===== src/rtl/seq_signmag_multiplier.sv =====
// Sequential sign-magnitude multiplier: shift-and-add, one partial product per clock,
// with a start/busy/done handshake and a hex-nibble view of the product for display.
module seq_signmag_multiplier #(
    parameter int WIDTH = 4
) (
    input  logic                 clk,
    input  logic                 reset,
    input  logic                 start,
    input  logic                 signX,
    input  logic [WIDTH-1:0]     operandX,
    input  logic                 signY,
    input  logic [WIDTH-1:0]     operandY,
    output logic                 busy,
    output logic                 done,
    output logic                 sign_out,
    output logic [2*WIDTH-1:0]   product,
    output logic [3:0]           sign_digit,
    output logic [2*WIDTH-1:0]   digits
);

    localparam int               CNT_W = $clog2(WIDTH);
    localparam logic [CNT_W-1:0] LAST  = CNT_W'(WIDTH - 1);
    localparam int               NIBBLES = (2 * WIDTH) / 4;

    typedef enum logic [1:0] {
        S_IDLE,
        S_RUN,
        S_DONE
    } state_t;

    state_t               r_state;
    state_t               w_next_state;
    logic [2*WIDTH-1:0]   r_mcand;
    logic [WIDTH-1:0]     r_mplier;
    logic [2*WIDTH-1:0]   r_acc;
    logic [CNT_W-1:0]     r_count;
    logic                 r_sign;
    logic                 r_done;
    logic                 r_sign_out;
    logic [2*WIDTH-1:0]   r_product;

    logic                 w_accept;
    logic                 w_last;
    logic [2*WIDTH-1:0]   w_sum;

    // A new request is only taken when no multiply is in flight.
    assign w_accept = start && (r_state != S_RUN);
    assign w_last   = (r_state == S_RUN) && (r_count == LAST);
    assign w_sum    = r_acc + (r_mplier[0] ? r_mcand : '0);

    always_ff @(posedge clk) begin
        if (reset) begin
            r_state <= S_IDLE;
        end else begin
            r_state <= w_next_state;
        end
    end

    // NOTE: the default assignment before the case keeps this block free of inferred latches.
    always_comb begin
        w_next_state = r_state;
        case (r_state)
            S_IDLE:  if (start)  w_next_state = S_RUN;
            S_RUN:   if (w_last) w_next_state = S_DONE;
            S_DONE:  if (start)  w_next_state = S_RUN;
            default:             w_next_state = S_IDLE;
        endcase
    end

    // NOTE: sequential state uses non-blocking assignments so every register sees pre-edge values.
    always_ff @(posedge clk) begin
        if (reset) begin
            r_mcand    <= '0;
            r_mplier   <= '0;
            r_acc      <= '0;
            r_count    <= '0;
            r_sign     <= 1'b0;
            r_done     <= 1'b0;
            r_sign_out <= 1'b0;
            r_product  <= '0;
        end else begin
            r_done <= 1'b0;
            if (w_accept) begin
                r_mcand  <= {{WIDTH{1'b0}}, operandX};
                r_mplier <= operandY;
                r_sign   <= signX ^ signY;
                r_acc    <= '0;
                r_count  <= '0;
            end else if (r_state == S_RUN) begin
                r_acc    <= w_sum;
                r_mcand  <= r_mcand << 1;
                r_mplier <= r_mplier >> 1;
                r_count  <= r_count + CNT_W'(1);
                if (w_last) begin
                    // A zero product is always reported as positive.
                    r_product  <= w_sum;
                    r_sign_out <= r_sign && (w_sum != '0);
                    r_done     <= 1'b1;
                end
            end
        end
    end

    assign busy       = (r_state == S_RUN);
    assign done       = r_done;
    assign sign_out   = r_sign_out;
    assign product    = r_product;
    assign sign_digit = {3'b000, r_sign_out};

    for (genvar g = 0; g < NIBBLES; g++) begin : g_digit
        assign digits[4*g +: 4] = r_product[4*g +: 4];
    end

endmodule

===== config.mk =====
export PLATFORM = asap7
export DESIGN_NAME = seq_signmag_multiplier
export DESIGN_NICKNAME = d
export VERILOG_FILES = /design/src/rtl/seq_signmag_multiplier.sv
export SDC_FILE = /design/constraint.sdc
export NUM_CORES = 1
export LEC_CHECK = 0
export BUFFER_PORTS_ARGS = -buffer_cell BUFx2_ASAP7_75t_R
export CAP_MARGIN = 30
export CORE_UTILIZATION = 54
export CORNER = TC
export CTS_CLUSTER_SIZE = 28
export DETAILED_ROUTE_END_ITERATION = 8
export GPL_TIMING_DRIVEN = 0
export HOLD_SLACK_MARGIN = 3.0
export PLACE_DENSITY = 0.78
export SLEW_MARGIN = 20
export SYNTH_ARGS = -nofsm -noshare
export SYNTH_HDL_FRONTEND = slang
export SYNTH_SLANG_ARGS = --single-unit
export TNS_END_PERCENT = 100

===== constraint.sdc =====
# times in ps, capacitances in fF
create_clock -name clk -period 440 [get_ports clk]
set_input_delay 44 -clock clk [delete_from_list [all_inputs] [get_ports clk]]
set_output_delay 44 -clock clk [all_outputs]
set_load 5 [all_outputs]

==> results by group, run 1 <==
Timing
  – Final setup viols: 0
  – Final Hold Viols: 0
  – Setup WS post-layout: 19.65 ps
  – Slew margin rel.: 0.7568
  – Slew Limit Fails: 0
  – Setup TNS: 0 ps
  – Tmin final: 420.3 ps
  – Actual transition at the worst max-transition pin: 77.84 ps
  – RSZ-0062 raised after global routing: false
  – FMAX: around 2400 MHz
  – Clock skew: 6.620 ps
  – Final Cycle Share: 0.9553

Detailed routing
  – Detailed Route Iter0 Violations: 67
  – Routed M2 length: 212 um
  – Vias: 2,246
  – Via density: 6.529
  – Drt total wl: between 500 and 600 um
  – M4 wire len: 36 um
  – First-pass iteration count of the detailed router: 3
  – Routed wl M3: 264 um
  – Post-route ant nets: 0
  – Routed wire per std cell: 1.549 um
  – DR DRC count: 0

Logic synthesis
  – Post-synth top cells: DFFHQNx1, OA211x2, INVx1, NAND2x1, BUFx2
  – Mapped Cells: 247
  – Largest family of logic cells by synthesized area: compound AO/OA/AOI/OAI gates
  – Synth area leader: DFFHQNx1
  – Mapped Area: 30.56 um2
  – Yosys cell types: 28
  – Ys Warns: 1
  – Yosys top cell area share: 0.3340
  – Syn_area_per_cell: between 0.1 and 0.15 um2
  – Async SR Flop Fraction: 0
  – Most numerous cell in the Yosys netlist: DFFHQNx1
  – Synthesized-area fraction occupied by and/or/nand/nor cells: 0.2219
  – Adder and majority gate portion of the synthesized area: 0.01097
  – Sequential fraction of the synthesis area: 0.3340
  – Top post-synthesis cells by area: DFFHQNx1, OA211x2, NAND2x1
  – Synth Flop Type: DFFHQNx1
  – Compound-Gate Fraction of Synth Area: 0.2648
  – Xor and xnor area share after synthesis: 0.06298
  – Synth Register Bits: 35

Worst hold path
  – Worst min-delay path class: primary input to flop
  – Hold depth: 3

Clocking
  – Clk buf depth: 2
  – CTS root buf: BUFx2
  – CTS tree: built
  – Clk Latency, worst-skew pair: approximately 54 ps
  – H-tree Lvls: 2
  – Clk pin slew, worst setup/hold paths: 32 ps
  – CTS Sinks: 35
  – CTS buffer count: 5

Critical path
  – CP delay by family, top: simple AND/OR/NAND/NOR gates
  – Crit path max-delay cell type: DFFHQNx2
  – WP buf/inv: 3
  – CP Data Arrival Time: 460 ps
  – CP cell instances: BUFx3, BUFx2, OR2x2, FAx1, INVx1, OR4x1, OA21x2, OA211x2, OR3x1, NAND2x1, OA211x2
  – Largest fanout on the critical path: 10
  – Startpoint types: flop
  – CP Data Required Time: 480 ps
  – Worst Setup Path Type: flop to flop
  – Reg2reg path depth: 11
  – Worst stage delay on the critical path: between 70 and 80 ps
  – Most frequent CP cell: OA211x2
  – Worst Setup End Kind: flop
  – CP Depth: 11

Pwr
  – Sequential power share: 0.519
  – Switching share of power: 0.2955
  – Max IR drop VDD: around 1.7 mV
  – Switching power total: 0.00005932 W
  – Clock share of power: 0.278
  – Power, Total: 0.0002007 W
  – Logic pwr share: 0.203
  – Lkg Pwr: 33.14 nW
  – Int Pwr: 0.0001414 W
  – Pwr/cell area: 5668 nW/um2

Global routing
  – Largest net degree at the start of global routing: 12
  – Number of global-route vias before repair: between 2,000 and 2,500
  – GR Overflow Total: 0
  – Global-route wire length before repair: approximately 900 um
  – Tot GR Track Use: 0.07722

Cells and area
  – Fillers: around 350
  – Sequential cell area: just over 10 um2
  – Synthesis-to-layout area growth: 15.89%
  – Fin nets: between 300 and 400
  – Share of cells above drive strength 1: 0.4586
  – Diode count: 0
  – Area of the multi-input gates: ~17 um2

Run status
  – Status: finished, final reports clean

Placement
  – Placer Congestion: between 0.5 and 0.6
  – DP Wirelength: 424.1 um
  – Quantity of I/O buffers inserted on ports: 32
  – Place WS: roughly 4.7 ps

Floorplanning
  – Die H: between 9 and 10 um
  – Core Footprint: 54.33 um2
  – Die area: between 90 and 100 um2
  – Site Rows: 27
  – Starting Density: 0.5625
  – # IOs: 36
  – Chip Width: between 9 and 10 um

Job
  – Max cap viols: 0
==> power by group through the flow <==
stage	sequential (W)	combinational [W]	clock, W
2_1_floorplan	0.000108	0.0000337	0
3_3_place_gp	0.000108	0.0000392	0
3_5_place_dp	0.000109	0.0000397	0
4_1_cts	0.000104	0.0000398	0.0000555
5_1_grt	0.000104	0.0000428	0.0000591
6_report	0.000104	0.0000408	0.0000558
==> placed cells by master, fill, tap and decap left out, drive strengths merged <==
| cell | count |
|---|---|
| AOI22 | 2 |
| NAND2 | 27 |
| BUF | 67 |
| AND4 | 2 |
| OA21 | 4 |
| OR3 | 11 |
| INV | 28 |
| OAI22 | 1 |
| OR4 | 6 |
| TIELO | 3 |
| OR2 | 10 |
| AO221 | 3 |
| AND3 | 7 |
| XNOR2 | 9 |
| AOI21 | 3 |
| OA211 | 30 |
| DFFHQN | 35 |
| NOR2 | 8 |
| OAI21 | 5 |
| AND2 | 5 |
| AOI211 | 8 |
| FA | 1 |
| AO21 | 11 |
| MAJ | 1 |
| XOR2 | 3 |
==> cell type report <==
cell class | instances | share of cell area
buffer | 27 | 0.05640
clock buffer | 6 | 0.01606
clock inverter | 1 | 0.002882
inverter | 27 | 0.03335
multi-input combinational | 157 | 0.4837
sequential | 35 | 0.2886
tap | 54 | 0.04446
tie | 3 | 0.003705
timing repair buffer | 34 | 0.07081
==> metal layers <==
metal  up-vias  global-route usage  share of wire
M7           -                   0              0
M6           0                   0              0
M5           0             0.02063          0.038
M4          27             0.02940          0.068
M3         103              0.1581           0.50
M2        1202              0.1663           0.40
M1         914                   -              -
==> worst min-delay path: stages <==
cell and delay (ps):
BUFx2 15, AO21x1 18, AND3x1 16
==> repair_timing <==
item | in CTS | in global routing
gates resized for setup | 0 | 1
setup buffers | 0 | 2
hold buffers | 0 | 0
endpoints found under the setup margin | 0 | 3
==> worst paths after layout <==
check | to | startpoint | slack, ps
min | r_mcand[0]$_SDFFE_PP0P_ | operandX[0] | 23
min reg2reg | r_mplier[0]$_SDFFE_PP0P_ | r_mplier[1]$_SDFFE_PP0P_ | 56
max | r_acc[6]$_SDFFE_PP0P_ | r_mplier[0]$_SDFFE_PP0P_ | 20
max reg2reg | r_acc[6]$_SDFFE_PP0P_ | r_mplier[0]$_SDFFE_PP0P_ | 20
==> per-stage QoR <==
stage / utilization / std cells / area, um2 / hold slack (ps)
after floorplan: - / 249 / 30.65 / 55.42
after global placement: 0.6361 / 335 / 34.55 / 57.33
after detailed placement: 0.6361 / 335 / 34.55 / 58.18
after CTS: 0.6484 / 342 / 35.23 / 21.98
after global routing: 0.6519 / 344 / 35.41 / 18.18
final: 0.6519 / 344 / 35.41 / 22.60
==> state kept, by name, indices dropped and copies added (netlist names) <==
signal    count
r_mplier      4
digits        8
done          1
r_acc         8
sign_out      1
r_mcand       8
r_state       2
r_sign        1
r_count       2
==> cell families after synthesis <==
| family | after synthesis |
|---|---|
| buffers and inverters | 54 |
| adders and majority gates | 2 |
| and+or+nand+nor | 76 |
| DFF | 35 |
| AOI/OAI and AO/OA | 67 |
| xor gates and xnor gates | 12 |
| other | 1 |
Note: power is estimated with default switching activity, not from simulation.
==> run 2, diff against run 1 <==
--- a/config.mk
+++ b/config.mk
@@ -7,13 +7,16 @@
 export LEC_CHECK = 0
 export BUFFER_PORTS_ARGS = -buffer_cell BUFx2_ASAP7_75t_R
 export CAP_MARGIN = 30
+export CORE_MARGIN = 3
 export CORE_UTILIZATION = 54
 export CORNER = TC
 export CTS_CLUSTER_SIZE = 28
 export DETAILED_ROUTE_END_ITERATION = 8
+export GPL_ROUTABILITY_DRIVEN = 0
 export GPL_TIMING_DRIVEN = 0
 export HOLD_SLACK_MARGIN = 3.0
 export PLACE_DENSITY = 0.78
+export SKIP_LAST_GASP = 1
 export SLEW_MARGIN = 20
 export SYNTH_ARGS = -nofsm -noshare
 export SYNTH_HDL_FRONTEND = slang
==> run 2 against run 1 <==
Worst hold slack worse by 0.86 ps. Die area up 100%. Utilization up 3.3 points. Non-clock buffer count up 1. Register-to-register slack worse by 4 ps. First-iteration DRC count up 12%. Sequential power about the same. Critical endpoint is now digits[6]$_SDFFE_PP0P_. Largest cell class unchanged.
==> results by group, run 2 (same netlist as run 1, synthesis figures left out) <==
Global routing
  – Tot GR Track Use: 0.04165 (was 0.07722)
  – Number of global-route vias before repair: 2,106 (was 2,117)
  – Largest net degree at the start of global routing: 12 (unchanged)
  – Global-route wire length before repair: 992 um (was 900 um)
  – GR Overflow Total: 0 (unchanged)

Cells and area
  – Fillers: 307 (was 347)
  – Area of the multi-input gates: 17.13 um2 (unchanged)
  – Leading cell types in the layout, fill and taps excluded: BUFx2, DFFHQNx1, OA211x2 (unchanged)
  – Share of cells above drive strength 1: 0.4623 (was 0.4586)
  – Diode count: 0 (unchanged)
  – Synthesis-to-layout area growth: 17.32% (was 15.89%)
  – Commonest non-fill, non-tap cell in the layout: BUFx2 (unchanged)
  – Sequential cell area: 10.22 um2 (unchanged)
  – Fin nets: 305 (was 304)

Clocking
  – CTS root buf: BUFx2 (unchanged)
  – CTS Sinks: 35 (unchanged)
  – Clk pin slew, worst setup/hold paths: 33 ps (was 32 ps)
  – CTS tree: built (unchanged)
  – CTS buffer count: 5 (unchanged)
  – Clk buf depth: 2 (unchanged)
  – H-tree Lvls: 2 (unchanged)
  – Clk Latency, worst-skew pair: 52 ps (was 54 ps)

Detailed routing
  – DR DRC count: 0 (unchanged)
  – First-pass iteration count of the detailed router: 3 (unchanged)
  – Post-route ant nets: 0 (unchanged)
  – Detailed Route Iter0 Violations: 75 (was 67)
  – M4 wire len: 63 um (was 36 um)
  – Routed wire per std cell: 1.814 um (was 1.549 um)
  – Via density: 6.640 (was 6.529)
  – Routed M2 length: 226 um (was 212 um)
  – Routed wl M3: 306 um (was 264 um)
  – Drt total wl: 624 um (was 533 um)
  – Vias: 2,284 (was 2,246)

Floorplanning
  – Die area: 182.8 um2 (was 90.67 um2)
  – Die H: 13.52 um (was 9.522 um)
  – # IOs: 36 (unchanged)
  – Site Rows: 26 (was 27)
  – Starting Density: 0.5842 (was 0.5625)
  – Chip Width: 13.52 um (was 9.522 um)
  – Core Footprint: 52.31 um2 (was 54.33 um2)

Timing
  – Tmin final: 424.5 ps (was 420.3 ps)
  – Final setup viols: 0 (unchanged)
  – FMAX: 2356 MHz (was 2379 MHz)
  – Setup TNS: 0 ps (unchanged)
  – Clock skew: 4.483 ps (was 6.620 ps)
  – Final Cycle Share: 0.9648 (was 0.9553)
  – RSZ-0062 raised after global routing: false (unchanged)
  – Slew Limit Fails: 0 (unchanged)
  – Actual transition at the worst max-transition pin: 74.33 ps (was 77.84 ps)
  – Slew margin rel.: 0.7677 (was 0.7568)
  – Final Hold Viols: 0 (unchanged)

Run status
  – Status: finished, final reports clean (unchanged)

Critical path
  – Worst Setup Path Type: flop to flop (unchanged)
  – Worst Setup End Kind: flop (unchanged)
  – CP Data Arrival Time: 466 ps (was 460 ps)
  – Startpoint types: flop (unchanged)
  – CP Data Required Time: 481 ps (was 480 ps)
  – Largest fanout on the critical path: 10 (unchanged)

Job
  – Max cap viols: 0 (unchanged)

Pwr
  – Lkg Pwr: 33.94 nW (was 33.14 nW)
  – Power, Total: 0.0002242 W (was 0.0002007 W)
  – Max IR drop VDD: 2.755 mV (was 1.668 mV)
  – Pwr/cell area: 6252 nW/um2 (was 5668 nW/um2)

Placement
  – Quantity of I/O buffers inserted on ports: 32 (unchanged)
  – DP Wirelength: 496.7 um (was 424.1 um)

Worst hold path
  – Worst min-delay path class: primary input to flop (unchanged)
-- run 2: changes by cell type in the layout (fill, tap and decap cells not counted), sizes merged --
cell  before  now
BUF       67   70
INV       28   27
-- run 2: worst paths after layout --
check | startpoint | to | slack (ps) | depth (start not counted)
setup / recovery | r_mplier[0]$_SDFFE_PP0P_ | digits[6]$_SDFFE_PP0P_ | 16 | 11
hold / removal | operandX[0] | r_mcand[0]$_SDFFE_PP0P_ | 22 | 3
setup reg to reg | r_mplier[0]$_SDFFE_PP0P_ | digits[6]$_SDFFE_PP0P_ | 16 | 11
hold reg to reg | r_mplier[1]$_SDFFE_PP0P_ | r_mplier[0]$_SDFFE_PP0P_ | 56 | 1
-- run 2: cell type report --
cell class                      count  area share
Timing Repair Buffer               35     0.07239
Tap cell                           52     0.04229
Sequential cell                    35      0.2851
Buffer                             27     0.05571
Tie cell                            3    0.003660
Inverter                           27     0.03294
Multi-Input combinational cell    157      0.4778
Clock buffer                        8     0.03009
-- run 2: critical path, cell delays in order (launching register included) --
cell and delay, ps:
DFFHQNx2 72, BUFx3 33, BUFx2 36, OR2x2 31, FAx1 29, INVx1 26, OR4x1 41, OA21x2 22
OA211x2 39, OR3x1 40, NAND2x1 15, OA211x2 28
-- run 2: routing by layer --
metal | GRT usage | vias up | part of all wire
M1 | - | 917 | -
M2 | 0.08244 | 1233 | 0.36
M3 | 0.08487 | 105 | 0.49
M4 | 0.02163 | 29 | 0.10
M5 | 0.01265 | 0 | 0.045
M6 | 0 | 0 | 0
M7 | 0 | - | 0
-- run 2: stage by stage --
step	util	std cells	setup slack, ps	hold slack [ps]	instance area [um2]
5_1_grt	0.6853	344	2.054	19.88	35.85
3_3_place_gp	0.6594	333	4.949	57.50	34.50
3_5_place_dp	0.6594	333	4.057	57.48	34.50
4_1_cts	0.6800	341	3.428	21.47	35.58
2_1_floorplan	-	249	32.64	55.42	30.65
6_report	0.6853	344	15.50	21.74	35.85
-- run 2: timing repair --
action                     in CTS  in global routing
setup endpoints to repair       0                  3
hold buffers                    0                  0
setup buffers                   0                  3
gates resized for setup         0                  1
hold endpoints to repair        0                  0
-- run 2: where the power goes --
part | switching (W) | leakage, nW | total (W) | internal, W
Clock | 0.0000329 | 1.43 | 0.0000787 | 0.0000457
Combinational | 0.0000213 | 24.7 | 0.0000413 | 0.0000200
Sequential | 0.00000502 | 7.82 | 0.000104 | 0.0000991
